===== src/rtl/mips_ctrl_pkg.sv =====
// Shared definitions for the multicycle MIPS stage controller.
//   state_e      : controller state encoding (3 bits)
//   STG_*        : bit index of each stage in stage_en / stage_done
//   stage_onehot : state -> one-hot stage enable (all zero outside stage states)
package mips_ctrl_pkg;

  localparam int unsigned NUM_STAGES       = 5;
  localparam int unsigned STG_IF           = 0;
  localparam int unsigned STG_ID           = 1;
  localparam int unsigned STG_EX           = 2;
  localparam int unsigned STG_MEM          = 3;
  localparam int unsigned STG_WB           = 4;
  localparam int unsigned DEFAULT_PC_WIDTH = 4;

  typedef enum logic [2:0] {
    ST_IDLE      = 3'd0,
    ST_FETCH     = 3'd1,
    ST_DECODE    = 3'd2,
    ST_EXECUTE   = 3'd3,
    ST_MEMORY    = 3'd4,
    ST_WRITEBACK = 3'd5,
    ST_HALT      = 3'd6,
    ST_ERROR     = 3'd7
  } state_e;

  // One-hot enable for the stage owned by a state.
  function automatic logic [NUM_STAGES-1:0] stage_onehot(input state_e s);
    logic [NUM_STAGES-1:0] oh;
    oh = '0;
    case (s)
      ST_FETCH:     oh[STG_IF]  = 1'b1;
      ST_DECODE:    oh[STG_ID]  = 1'b1;
      ST_EXECUTE:   oh[STG_EX]  = 1'b1;
      ST_MEMORY:    oh[STG_MEM] = 1'b1;
      ST_WRITEBACK: oh[STG_WB]  = 1'b1;
      default:      oh          = '0;
    endcase
    return oh;
  endfunction

endpackage


===== src/rtl/stage_timer.sv =====
// Stage residency timer: clear / hold / increment counter.
//   clock : rising-edge clock
//   start : asynchronous active-high reset
//   clear : restart counting (state change or non-stage state)
//   hold  : freeze count (stall)
//   tc_c  : current cycle is the MAX_WAIT-th unstalled cycle in this state
module stage_timer
  import mips_ctrl_pkg::*;
#(
  parameter int unsigned MAX_WAIT = 15
) (
  input  logic clock,
  input  logic start,
  input  logic clear,
  input  logic hold,
  output logic tc_c
);

  localparam int unsigned CNT_W = 8;
  localparam logic [CNT_W-1:0] LAST = CNT_W'(MAX_WAIT - 1);

  logic [CNT_W-1:0] count_q, count_d;

  // Saturates at LAST; the FSM leaves the state on that edge anyway.
  always_comb begin
    count_d = count_q;
    if (clear) begin
      count_d = '0;
    end else if (!hold && (count_q != LAST)) begin
      count_d = count_q + CNT_W'(1);
    end
  end

  always_ff @(posedge clock or posedge start) begin
    if (start) begin
      count_q <= '0;
    end else begin
      count_q <= count_d;
    end
  end

  assign tc_c = (count_q == LAST);

endmodule


===== src/rtl/stage_sequencer.sv =====
// Multicycle controller for the five-stage MIPS datapath.
//   clock, start        : clock / asynchronous active-high reset
//   run                 : leave IDLE and begin fetching
//   stall               : freeze state, ignore done, pause timer
//   stage_done[4:0]     : per-stage done (bit0 = fetch .. bit4 = writeback)
//   skip_mem, skip_wb,
//   end_program         : decode results, valid with stage_done[1]
//   branch_taken,
//   branch_target       : ALU results, valid with stage_done[2]
//   stage_en[4:0]       : one-hot active-stage enable
//   pc, instr_count     : fetch index / retired-instruction count
//   busy, halted,
//   timeout_err         : status decoded from state
module stage_sequencer
  import mips_ctrl_pkg::*;
#(
  parameter int unsigned PC_WIDTH  = DEFAULT_PC_WIDTH,
  parameter int unsigned CNT_WIDTH = 16,
  parameter int unsigned MAX_WAIT  = 15
) (
  input  logic                  clock,
  input  logic                  start,
  input  logic                  run,
  input  logic                  stall,
  input  logic [NUM_STAGES-1:0] stage_done,
  input  logic                  skip_mem,
  input  logic                  skip_wb,
  input  logic                  end_program,
  input  logic                  branch_taken,
  input  logic [PC_WIDTH-1:0]   branch_target,
  output logic [NUM_STAGES-1:0] stage_en,
  output logic [PC_WIDTH-1:0]   pc,
  output logic [CNT_WIDTH-1:0]  instr_count,
  output logic                  busy,
  output logic                  halted,
  output logic                  timeout_err
);

  state_e                state_q, state_d;
  logic [PC_WIDTH-1:0]   pc_q, pc_d;
  logic [CNT_WIDTH-1:0]  cnt_q, cnt_d;
  logic                  skip_mem_q, skip_mem_d;
  logic                  skip_wb_q, skip_wb_d;
  logic                  br_taken_q, br_taken_d;
  logic [PC_WIDTH-1:0]   br_target_q, br_target_d;
  logic [NUM_STAGES-1:0] stage_en_q, stage_en_d;
  logic                  busy_q, busy_d;
  logic                  halted_q, halted_d;
  logic                  err_q, err_d;

  logic active_done_c;
  logic advance_c;
  logic expire_c;
  logic retire_c;
  logic timer_clear_c;
  logic tc_c;

  stage_timer #(
    .MAX_WAIT (MAX_WAIT)
  ) u_timer (
    .clock (clock),
    .start (start),
    .clear (timer_clear_c),
    .hold  (stall),
    .tc_c  (tc_c)
  );

  // Next-state, PC/count update and registered-output decode.
  always_comb begin
    state_d     = state_q;
    pc_d        = pc_q;
    cnt_d       = cnt_q;
    skip_mem_d  = skip_mem_q;
    skip_wb_d   = skip_wb_q;
    br_taken_d  = br_taken_q;
    br_target_d = br_target_q;
    retire_c    = 1'b0;

    // Only the active stage's done bit matters; stall beats done, done beats timeout.
    active_done_c = |(stage_done & stage_onehot(state_q));
    advance_c     = active_done_c && !stall;
    expire_c      = !stall && !active_done_c && tc_c;

    case (state_q)
      ST_IDLE: begin
        if (run) state_d = ST_FETCH;
      end
      ST_FETCH: begin
        if (advance_c)     state_d = ST_DECODE;
        else if (expire_c) state_d = ST_ERROR;
      end
      ST_DECODE: begin
        if (advance_c) begin
          skip_mem_d = skip_mem;
          skip_wb_d  = skip_wb;
          state_d    = end_program ? ST_HALT : ST_EXECUTE;
        end else if (expire_c) begin
          state_d = ST_ERROR;
        end
      end
      ST_EXECUTE: begin
        if (advance_c) begin
          br_taken_d  = branch_taken;
          br_target_d = branch_target;
          if (skip_mem_q && skip_wb_q) retire_c = 1'b1;
          else if (skip_mem_q)         state_d  = ST_WRITEBACK;
          else                         state_d  = ST_MEMORY;
        end else if (expire_c) begin
          state_d = ST_ERROR;
        end
      end
      ST_MEMORY: begin
        if (advance_c) begin
          if (skip_wb_q) retire_c = 1'b1;
          else           state_d  = ST_WRITEBACK;
        end else if (expire_c) begin
          state_d = ST_ERROR;
        end
      end
      ST_WRITEBACK: begin
        if (advance_c)     retire_c = 1'b1;
        else if (expire_c) state_d  = ST_ERROR;
      end
      default: begin
        state_d = state_q;
      end
    endcase

    // br_taken_d carries the live ALU result when retiring straight out of EXECUTE.
    if (retire_c) begin
      state_d = ST_FETCH;
      pc_d    = br_taken_d ? br_target_d : pc_q + PC_WIDTH'(1);
      cnt_d   = cnt_q + CNT_WIDTH'(1);
    end

    timer_clear_c = (state_d != state_q) || (stage_onehot(state_q) == '0);

    stage_en_d = stage_onehot(state_d);
    busy_d     = |stage_en_d;
    halted_d   = (state_d == ST_HALT);
    err_d      = (state_d == ST_ERROR);
  end

  always_ff @(posedge clock or posedge start) begin
    if (start) begin
      state_q     <= ST_IDLE;
      pc_q        <= '0;
      cnt_q       <= '0;
      skip_mem_q  <= 1'b0;
      skip_wb_q   <= 1'b0;
      br_taken_q  <= 1'b0;
      br_target_q <= '0;
      stage_en_q  <= '0;
      busy_q      <= 1'b0;
      halted_q    <= 1'b0;
      err_q       <= 1'b0;
    end else begin
      state_q     <= state_d;
      pc_q        <= pc_d;
      cnt_q       <= cnt_d;
      skip_mem_q  <= skip_mem_d;
      skip_wb_q   <= skip_wb_d;
      br_taken_q  <= br_taken_d;
      br_target_q <= br_target_d;
      stage_en_q  <= stage_en_d;
      busy_q      <= busy_d;
      halted_q    <= halted_d;
      err_q       <= err_d;
    end
  end

  assign stage_en    = stage_en_q;
  assign pc          = pc_q;
  assign instr_count = cnt_q;
  assign busy        = busy_q;
  assign halted      = halted_q;
  assign timeout_err = err_q;

endmodule


===== config.mk =====
export PLATFORM = ihp-sg13g2
export DESIGN_NAME = stage_sequencer
export DESIGN_NICKNAME = d
export VERILOG_FILES = /design/src/rtl/mips_ctrl_pkg.sv /design/src/rtl/stage_timer.sv /design/src/rtl/stage_sequencer.sv
export SDC_FILE = /design/constraint.sdc
export NUM_CORES = 1
export LEC_CHECK = 0
export BUFFER_PORTS_ARGS = -buffer_cell sg13g2_buf_2
export CAP_MARGIN = 20
export CORE_MARGIN = 24
export CORE_UTILIZATION = 49
export DETAILED_ROUTE_END_ITERATION = 10
export PLACE_DENSITY_LB_ADDON = 0.25
export SLEW_MARGIN = 20
export SYNTH_ARGS = -nofsm -noshare
export SYNTH_HDL_FRONTEND = slang
export SYNTH_SLANG_ARGS = --single-unit

===== constraint.sdc =====
create_clock -name clock -period 2 [get_ports clock]
set_clock_uncertainty 0.1 [all_clocks]
set_input_delay 0.1 -clock clock [delete_from_list [all_inputs] [get_ports clock]]
set_output_delay 0.1 -clock clock [all_outputs]
set_load 0.03 [all_outputs]

==> flow_metrics.py, run 1 <==
metrics = {
    "detailed_routing": {
        "first_pass_iters": 4,
        "vias_per_cell": 6.15,
        "vias": 1969,
        "drt_iter0_markers": 100,
        "wl_per_cell_microns": 24.6,
        "postRouteAntennaNets": 0,
        "wirelength_mm": 7.86,
        "drc_errors": 0,
    },
    "finish": {
        "multi_input_comb_area_sq_mm": 0.00195,
        "nNetsFinal": 337,
        "syn_to_final_growth_pct": 15.7,
        "final_cell_mix": "dfrbpq_1 (46), buf_2 (45), nand2_1 (24)",
        "nFillCells": 461,
        "drive_above_1_share_pct": 19.4,
        "stdcell_area_sq_mm": 0.00506,
        "seqCellArea_sq_mm": 0.00225,
        "layout_commonest_cell": "dfrbpq_1",
        "diodes": 0,
    },
    "global_route": {
        "grt_antenna_before_repair": 0,
        "grt_max_degree": 9,
        "grt_pass1_vias": 2043,
        "grt_pass1_wl_mm": 12.5,
        "grt_overflow": 0,
        "grtUsageTotal_pct": 5.54,
    },
    "floorplan": {
        "rows": 24,
        "dieHeight_microns": 142,
        "tap_cells": 0,
        "initial_core_util_pct": 51.2,
        "die-area_sq_mm": 0.0203,
        "dieWidth_microns": 142,
        "ios": 45,
        "core_sq_mm": 0.00853,
    },
    "sta": {
        "drv_fanout": 0,
        "rsz0062_at_grt": "no",
        "setup-violations-final": 0,
        "hold_viol": 0,
        "worst_slack_ns": 0.233,
        "drv_slew": 0,
        "maxClockFrequency_mhz": 566,
        "fin_setup_tns_ns": 0,
        "fin_crit_sh_pct": 88.4,
        "maxSlewHeadroom_pct": 85.6,
        "holdWs_ns": 0.0777,
        "period_minus_slack_ns": 1.77,
        "tightest_slew_ns": 0.362,
    },
    "critical_path": {
        "required_ns": 2.01,
        "reg2reg_to": "halted$_DFF_PP0_",
        "arrival_ns": 1.77,
        "startpoint_type": "flip-flop",
        "r2r_slack_ns": 0.23,
        "worstPathMaxFanout": 8,
        "r2r_cells": 8,
        "startpoint": "state_q[1]$_DFF_PP0_",
        "critPathKind": "flip-flop to flip-flop",
        "end_kind": "flip-flop",
        "endpoint": "halted$_DFF_PP0_",
        "r2r_start": "state_q[1]$_DFF_PP0_",
    },
    "cts": {
        "post-cts-setup-buffers": 0,
        "clkSlewWorstSetupHoldPaths_ns": 0.05,
        "clk_latency_ns": 0.24,
        "clk_path_buf_depth": 2,
        "cts_root_buffer": "buf_4",
        "cts_tree": "built",
        "cts_buffers": 9,
        "htree_levels": 3,
        "numClockSinks": 46,
    },
    "min_path": {
        "min_path_type": "input pin to flip-flop",
    },
    "yosys": {
        "ys.flop_type": "dfrbpq_1",
        "avgSynthCellArea_sq_um": 17.7,
        "synth_seq_cells": 46,
        "synth_area_sq_mm": 0.00437,
        "synth_top_area_cell": "dfrbpq_1",
        "syn_nets": 264,
        "synth_top_area_share_pct": 51.6,
        "yosysWarnings": 1,
        "synthDistinctLibCells": 31,
        "ys_seq_area_share_pct": 51.6,
        "ys_top_cells_by_area": "dfrbpq_1 (52%), xnor2_1 (6.3%), nand2_1 (4.0%)",
        "synth_cells": 247,
    },
    "pwr": {
        "peakVddDrop_uv": 4200,
        "finalPower_mw": 2.91,
        "power.density_mw_per_mm2": 576,
        "p_leak_nw": 243,
    },
    "place": {
        "pre_cts_ws_ns": 0.260,
        "place_area_sq_mm": 0.00482,
        "dpl.hpwl_mm": 6.09,
        "globalplace.congestion": 0.479,
        "port_buffers": 44,
    },
    "run_status": {
        "status": "finished, final reports clean",
    },
    "run": {
        "maxCapViolCount": 0,
    },
}
[where the power goes]
group	internal, mW	switching, mW
logic	0.351	0.538
clock network	0.168	0.202
registers	1.55	0.104
[cells in the mapped netlist, types with 7 or more instances]
cell      number
dfrbpq_1      46
and3_1         9
a22oi_1        8
a21o_1         7
xnor2_1       19
nand3_1       14
o21ai_1        8
nand2_1       24
a21oi_1       13
inv_1         16
nor2b_1        8
mux2_1         7
nor2_1         9
nand4_1       10
nor3_1        11
[how the worst min path moves through the flow]
stage                                   endpoint    startpoint  depth (start not counted)
after CTS                 skip_mem_q$_DFFE_PP0P_         stall                          4
after global routing        br_taken_q$_DFF_PP0_  branch_taken                          2
after global placement    skip_mem_q$_DFFE_PP0P_      skip_mem                          3
after detailed placement  skip_mem_q$_DFFE_PP0P_      skip_mem                          3
final                       br_taken_q$_DFF_PP0_  branch_taken                          2
after floorplan           skip_mem_q$_DFFE_PP0P_      skip_mem                          2
[cells by family after synthesis]
logic type	after synthesis	share of synthesized area (%)
simple gates	107	23.2
flops	46	51.6
buf+inv	21	3.74
xor+xnor	24	7.97
compound gates	40	9.71
mux	9	3.82
[layer usage]
metal | global-route usage (%) | vias up | wire [microns]
Metal2 | 13.4 | 887 | 4120
Metal1 | - | 1049 | -
Metal3 | 9.21 | 33 | 3610
Metal4 | 0 | 0 | 134
Metal5 | 0 | - | 0
[worst max-delay path: stages, from the launching register on]
cell	delay (ns)
dfrbpq_1	0.19
buf_1	0.17
mux2_2	0.24
a22oi_1	0.19
nand4_1	0.27
a221oi_1	0.18
nor2_1	0.13
inv_1	0.12
nor3_1	0.05
[per-stage QoR]
stage / std cells / utilization [%]
2_1_floorplan: 247 / -
3_3_place_gp: 303 / 56.5
3_5_place_dp: 303 / 56.5
4_1_cts: 320 / 59.3
5_1_grt: 320 / 59.3
6_report: 320 / 59.3
[cell type report]
| cell class | count | share of cell area [%] |
|---|---|---|
| Sequential cell | 46 | 44.5 |
| Multi-Input combinational cell | 180 | 38.6 |
| Timing Repair Buffer | 67 | 12.3 |
| Clock buffer | 9 | 2.58 |
| Inverter | 16 | 1.72 |
| Clock inverter | 2 | 0.215 |
[registers in the layout (all words and copies together) (netlist names)]
signal	cells
br_taken_q	1
br_target_q	4
busy	1
halted	1
instr_count	16
pc	4
skip_mem_q	1
skip_wb_q	1
stage_en	5
state_q	3
timeout_err	1
u_timer.count_q	8
[repair_timing]
item / 4_1_cts / 5_1_grt
gates resized for setup: 0 / 0
setup endpoints to repair: 0 / 0
hold endpoints to repair: 6 / 0
hold buffers: 6 / 0
(Power assumes the default switching activity.)
==> run 2, diff against run 1 <==
--- a/config.mk
+++ b/config.mk
@@ -12,4 +12,5 @@
 export DETAILED_ROUTE_END_ITERATION = 10
 export PLACE_DENSITY_LB_ADDON = 0.25
+export REMOVE_ABC_BUFFERS = 1
 export SLEW_MARGIN = 20
 export SYNTH_ARGS = -nofsm -noshare
==> constraint.sdc (replaced) <==
create_clock -name clock -period 2 [get_ports clock]
set_clock_uncertainty 0.1 [all_clocks]
set_input_delay 0.3 -clock clock [delete_from_list [all_inputs] [get_ports clock]]
set_output_delay 0.3 -clock clock [all_outputs]
set_load 0.03 [all_outputs]
==> run 2 against run 1 <==
  * Clock-buffer cell count unchanged
  * First-iteration DRC count increased by 100%
  * Highest routed layer unchanged
  * Final cell count fell by 0.94%
  * Wire length shrank 3.0%
  * Critical path type unchanged
==> flow_metrics.py, run 2 (synthesis gave the netlist of run 1 again) <==
metrics = {
    "global_route": {
        "grt_max_degree": 9,
        "grt_pass1_vias": 2015,
        "grt_pass1_wl_mm": 12.2,
        "grtUsageTotal_pct": 5.40,
        "grt_overflow": 0,
        "grt_antenna_before_repair": 0,
    },
    "cts": {
        "htree_levels": 3,
        "cts_tree": "built",
        "post_cts_resized": 0,
        "clk_latency_ns": 0.22,
        "post-cts-setup-buffers": 0,
        "numClockSinks": 46,
        "cts_buffers": 9,
        "clk_path_buf_depth": 2,
        "clkSlewWorstSetupHoldPaths_ns": 0.04,
        "holdBufCountCts": 0,
        "cts_root_buffer": "buf_4",
    },
    "finish": {
        "largest_reg_flops": 16,
        "layout_commonest_cell": "dfrbpq_1",
        "diodes": 0,
        "syn_to_final_growth_pct": 13.9,
        "drive_above_1_share_pct": 19.2,
        "nNetsFinal": 334,
        "nFillCells": 472,
        "final_cell_mix": "dfrbpq_1 (46), buf_2 (44), nand2_1 (24)",
    },
    "sta": {
        "drv_slew": 0,
        "fin_crit_sh_pct": 87.4,
        "hold_viol": 0,
        "maxClockFrequency_mhz": 572,
        "period_minus_slack_ns": 1.75,
        "tightest_slew_ns": 0.364,
        "rsz0062_at_grt": "no",
        "maxSlewHeadroom_pct": 85.5,
        "setup-violations-final": 0,
        "fin_setup_tns_ns": 0,
        "worst_slack_ns": 0.253,
        "drv_fanout": 0,
    },
    "place": {
        "globalplace.congestion": 0.484,
        "dpl.hpwl_mm": 6.03,
        "port_buffers": 44,
        "pre_cts_ws_ns": 0.275,
    },
    "detailed_routing": {
        "drc_errors": 0,
        "vias_per_cell": 6.26,
        "first_pass_iters": 4,
        "drt_iter0_markers": 203,
        "wl_metal4_microns": 165,
        "wirelength_mm": 7.62,
        "wl_per_cell_microns": 24.1,
        "postRouteAntennaNets": 0,
        "dr_wl_metal3_mm": 3.60,
        "vias": 1983,
        "wirelength_metal2_mm": 3.86,
    },
    "floorplan": {
        "dieWidth_microns": 142,
        "dieHeight_microns": 142,
        "core_sq_mm": 0.00853,
        "die-area_sq_mm": 0.0203,
        "initial_core_util_pct": 51.2,
        "tap_cells": 0,
        "ios": 45,
        "rows": 24,
    },
    "critical_path": {
        "arrival_ns": 1.73,
        "end_kind": "flip-flop",
        "critPathKind": "flip-flop to flip-flop",
        "slowest_delay_ns": 0.28,
        "required_ns": 1.98,
        "startpoint_type": "flip-flop",
        "worstPathMaxFanout": 8,
        "path_cells": "nor2b_1, buf_1, a22oi_1, and4_1, a221oi_1, or2_1, inv_1, nor3_1",
        "slowest_stage": "dfrbpq_1",
    },
    "pwr": {
        "peakVddDrop_uv": 6230,
        "power.density_mw_per_mm2": 581,
        "p_leak_nw": 245,
    },
    "min_path": {
        "min_path_type": "input pin to flip-flop",
    },
    "run": {
        "maxCapViolCount": 0,
    },
    "run_status": {
        "status": "finished, final reports clean",
    },
}
==> run 2: worst max-delay path, delay by kind of cell, from the launching register on <==
family | cells | cell delay [ns]
AO/OA/AOI/OAI | 2 | 0.41
buffers and inverters | 2 | 0.22
flip-flops | 1 | 0.28
AND/OR/NAND/NOR | 4 | 0.61
==> run 2: path summary, 6_finish.rpt <==
kind                                                     to                         from  slack, ns  cells after the start
worst max-delay path                  stage_en[0]$_DFF_PP0_         state_q[0]$_DFF_PP0_       0.25                      8
worst min-delay path                 skip_mem_q$_DFFE_PP0P_                     skip_mem       0.13                      3
worst max register to register        stage_en[0]$_DFF_PP0_         state_q[0]$_DFF_PP0_       0.25                      8
worst min register to register  instr_count[15]$_DFFE_PP0P_  instr_count[15]$_DFFE_PP0P_       0.18                      1
max in group asynchronous              state_q[1]$_DFF_PP0_                        start       1.05                      4
min in group asynchronous              br_taken_q$_DFF_PP0_                        start       0.25                      2
==> run 2: metrics by stage <==
step / instance area (sq um) / hold WS [ns] / cells / utilization (%) / power, mW
after detailed placement: 4840 / 0.168 / 306 / 56.7 / 2.55
after global routing: 4980 / 0.117 / 317 / 58.4 / 3.08
after global placement: 4840 / 0.166 / 306 / 56.7 / 2.55
after floorplan: 4290 / 0.199 / 242 / - / 2.28
after CTS: 4980 / 0.121 / 317 / 58.4 / 2.92
final: 4980 / 0.135 / 317 / 58.4 / 2.89
==> run 2: area by class of cell <==
cell class	instances	area, sq um	area share, %
clock buffer	9	131	2.62
sequential	46	2250	45.2
multi-input combinational	180	1950	39.2
timing repair buffer	64	544	10.9
clock inverter	2	10.9	0.219
inverter	16	87.1	1.75
==> run 2: where the power goes <==
part	internal, mW	switching (mW)	total (mW)
clock	0.168	0.187	0.356
sequential	1.55	0.118	1.67
combinational	0.350	0.518	0.869
total	2.07	0.824	2.89
==> run 2: metal layers <==
layer	vias to the layer above	share of wire, %	track usage [%]
Metal1	1043	-	-
Metal3	42	47	9.05
Metal5	-	0	0
Metal4	0	2.2	0
Metal2	898	51	13.0
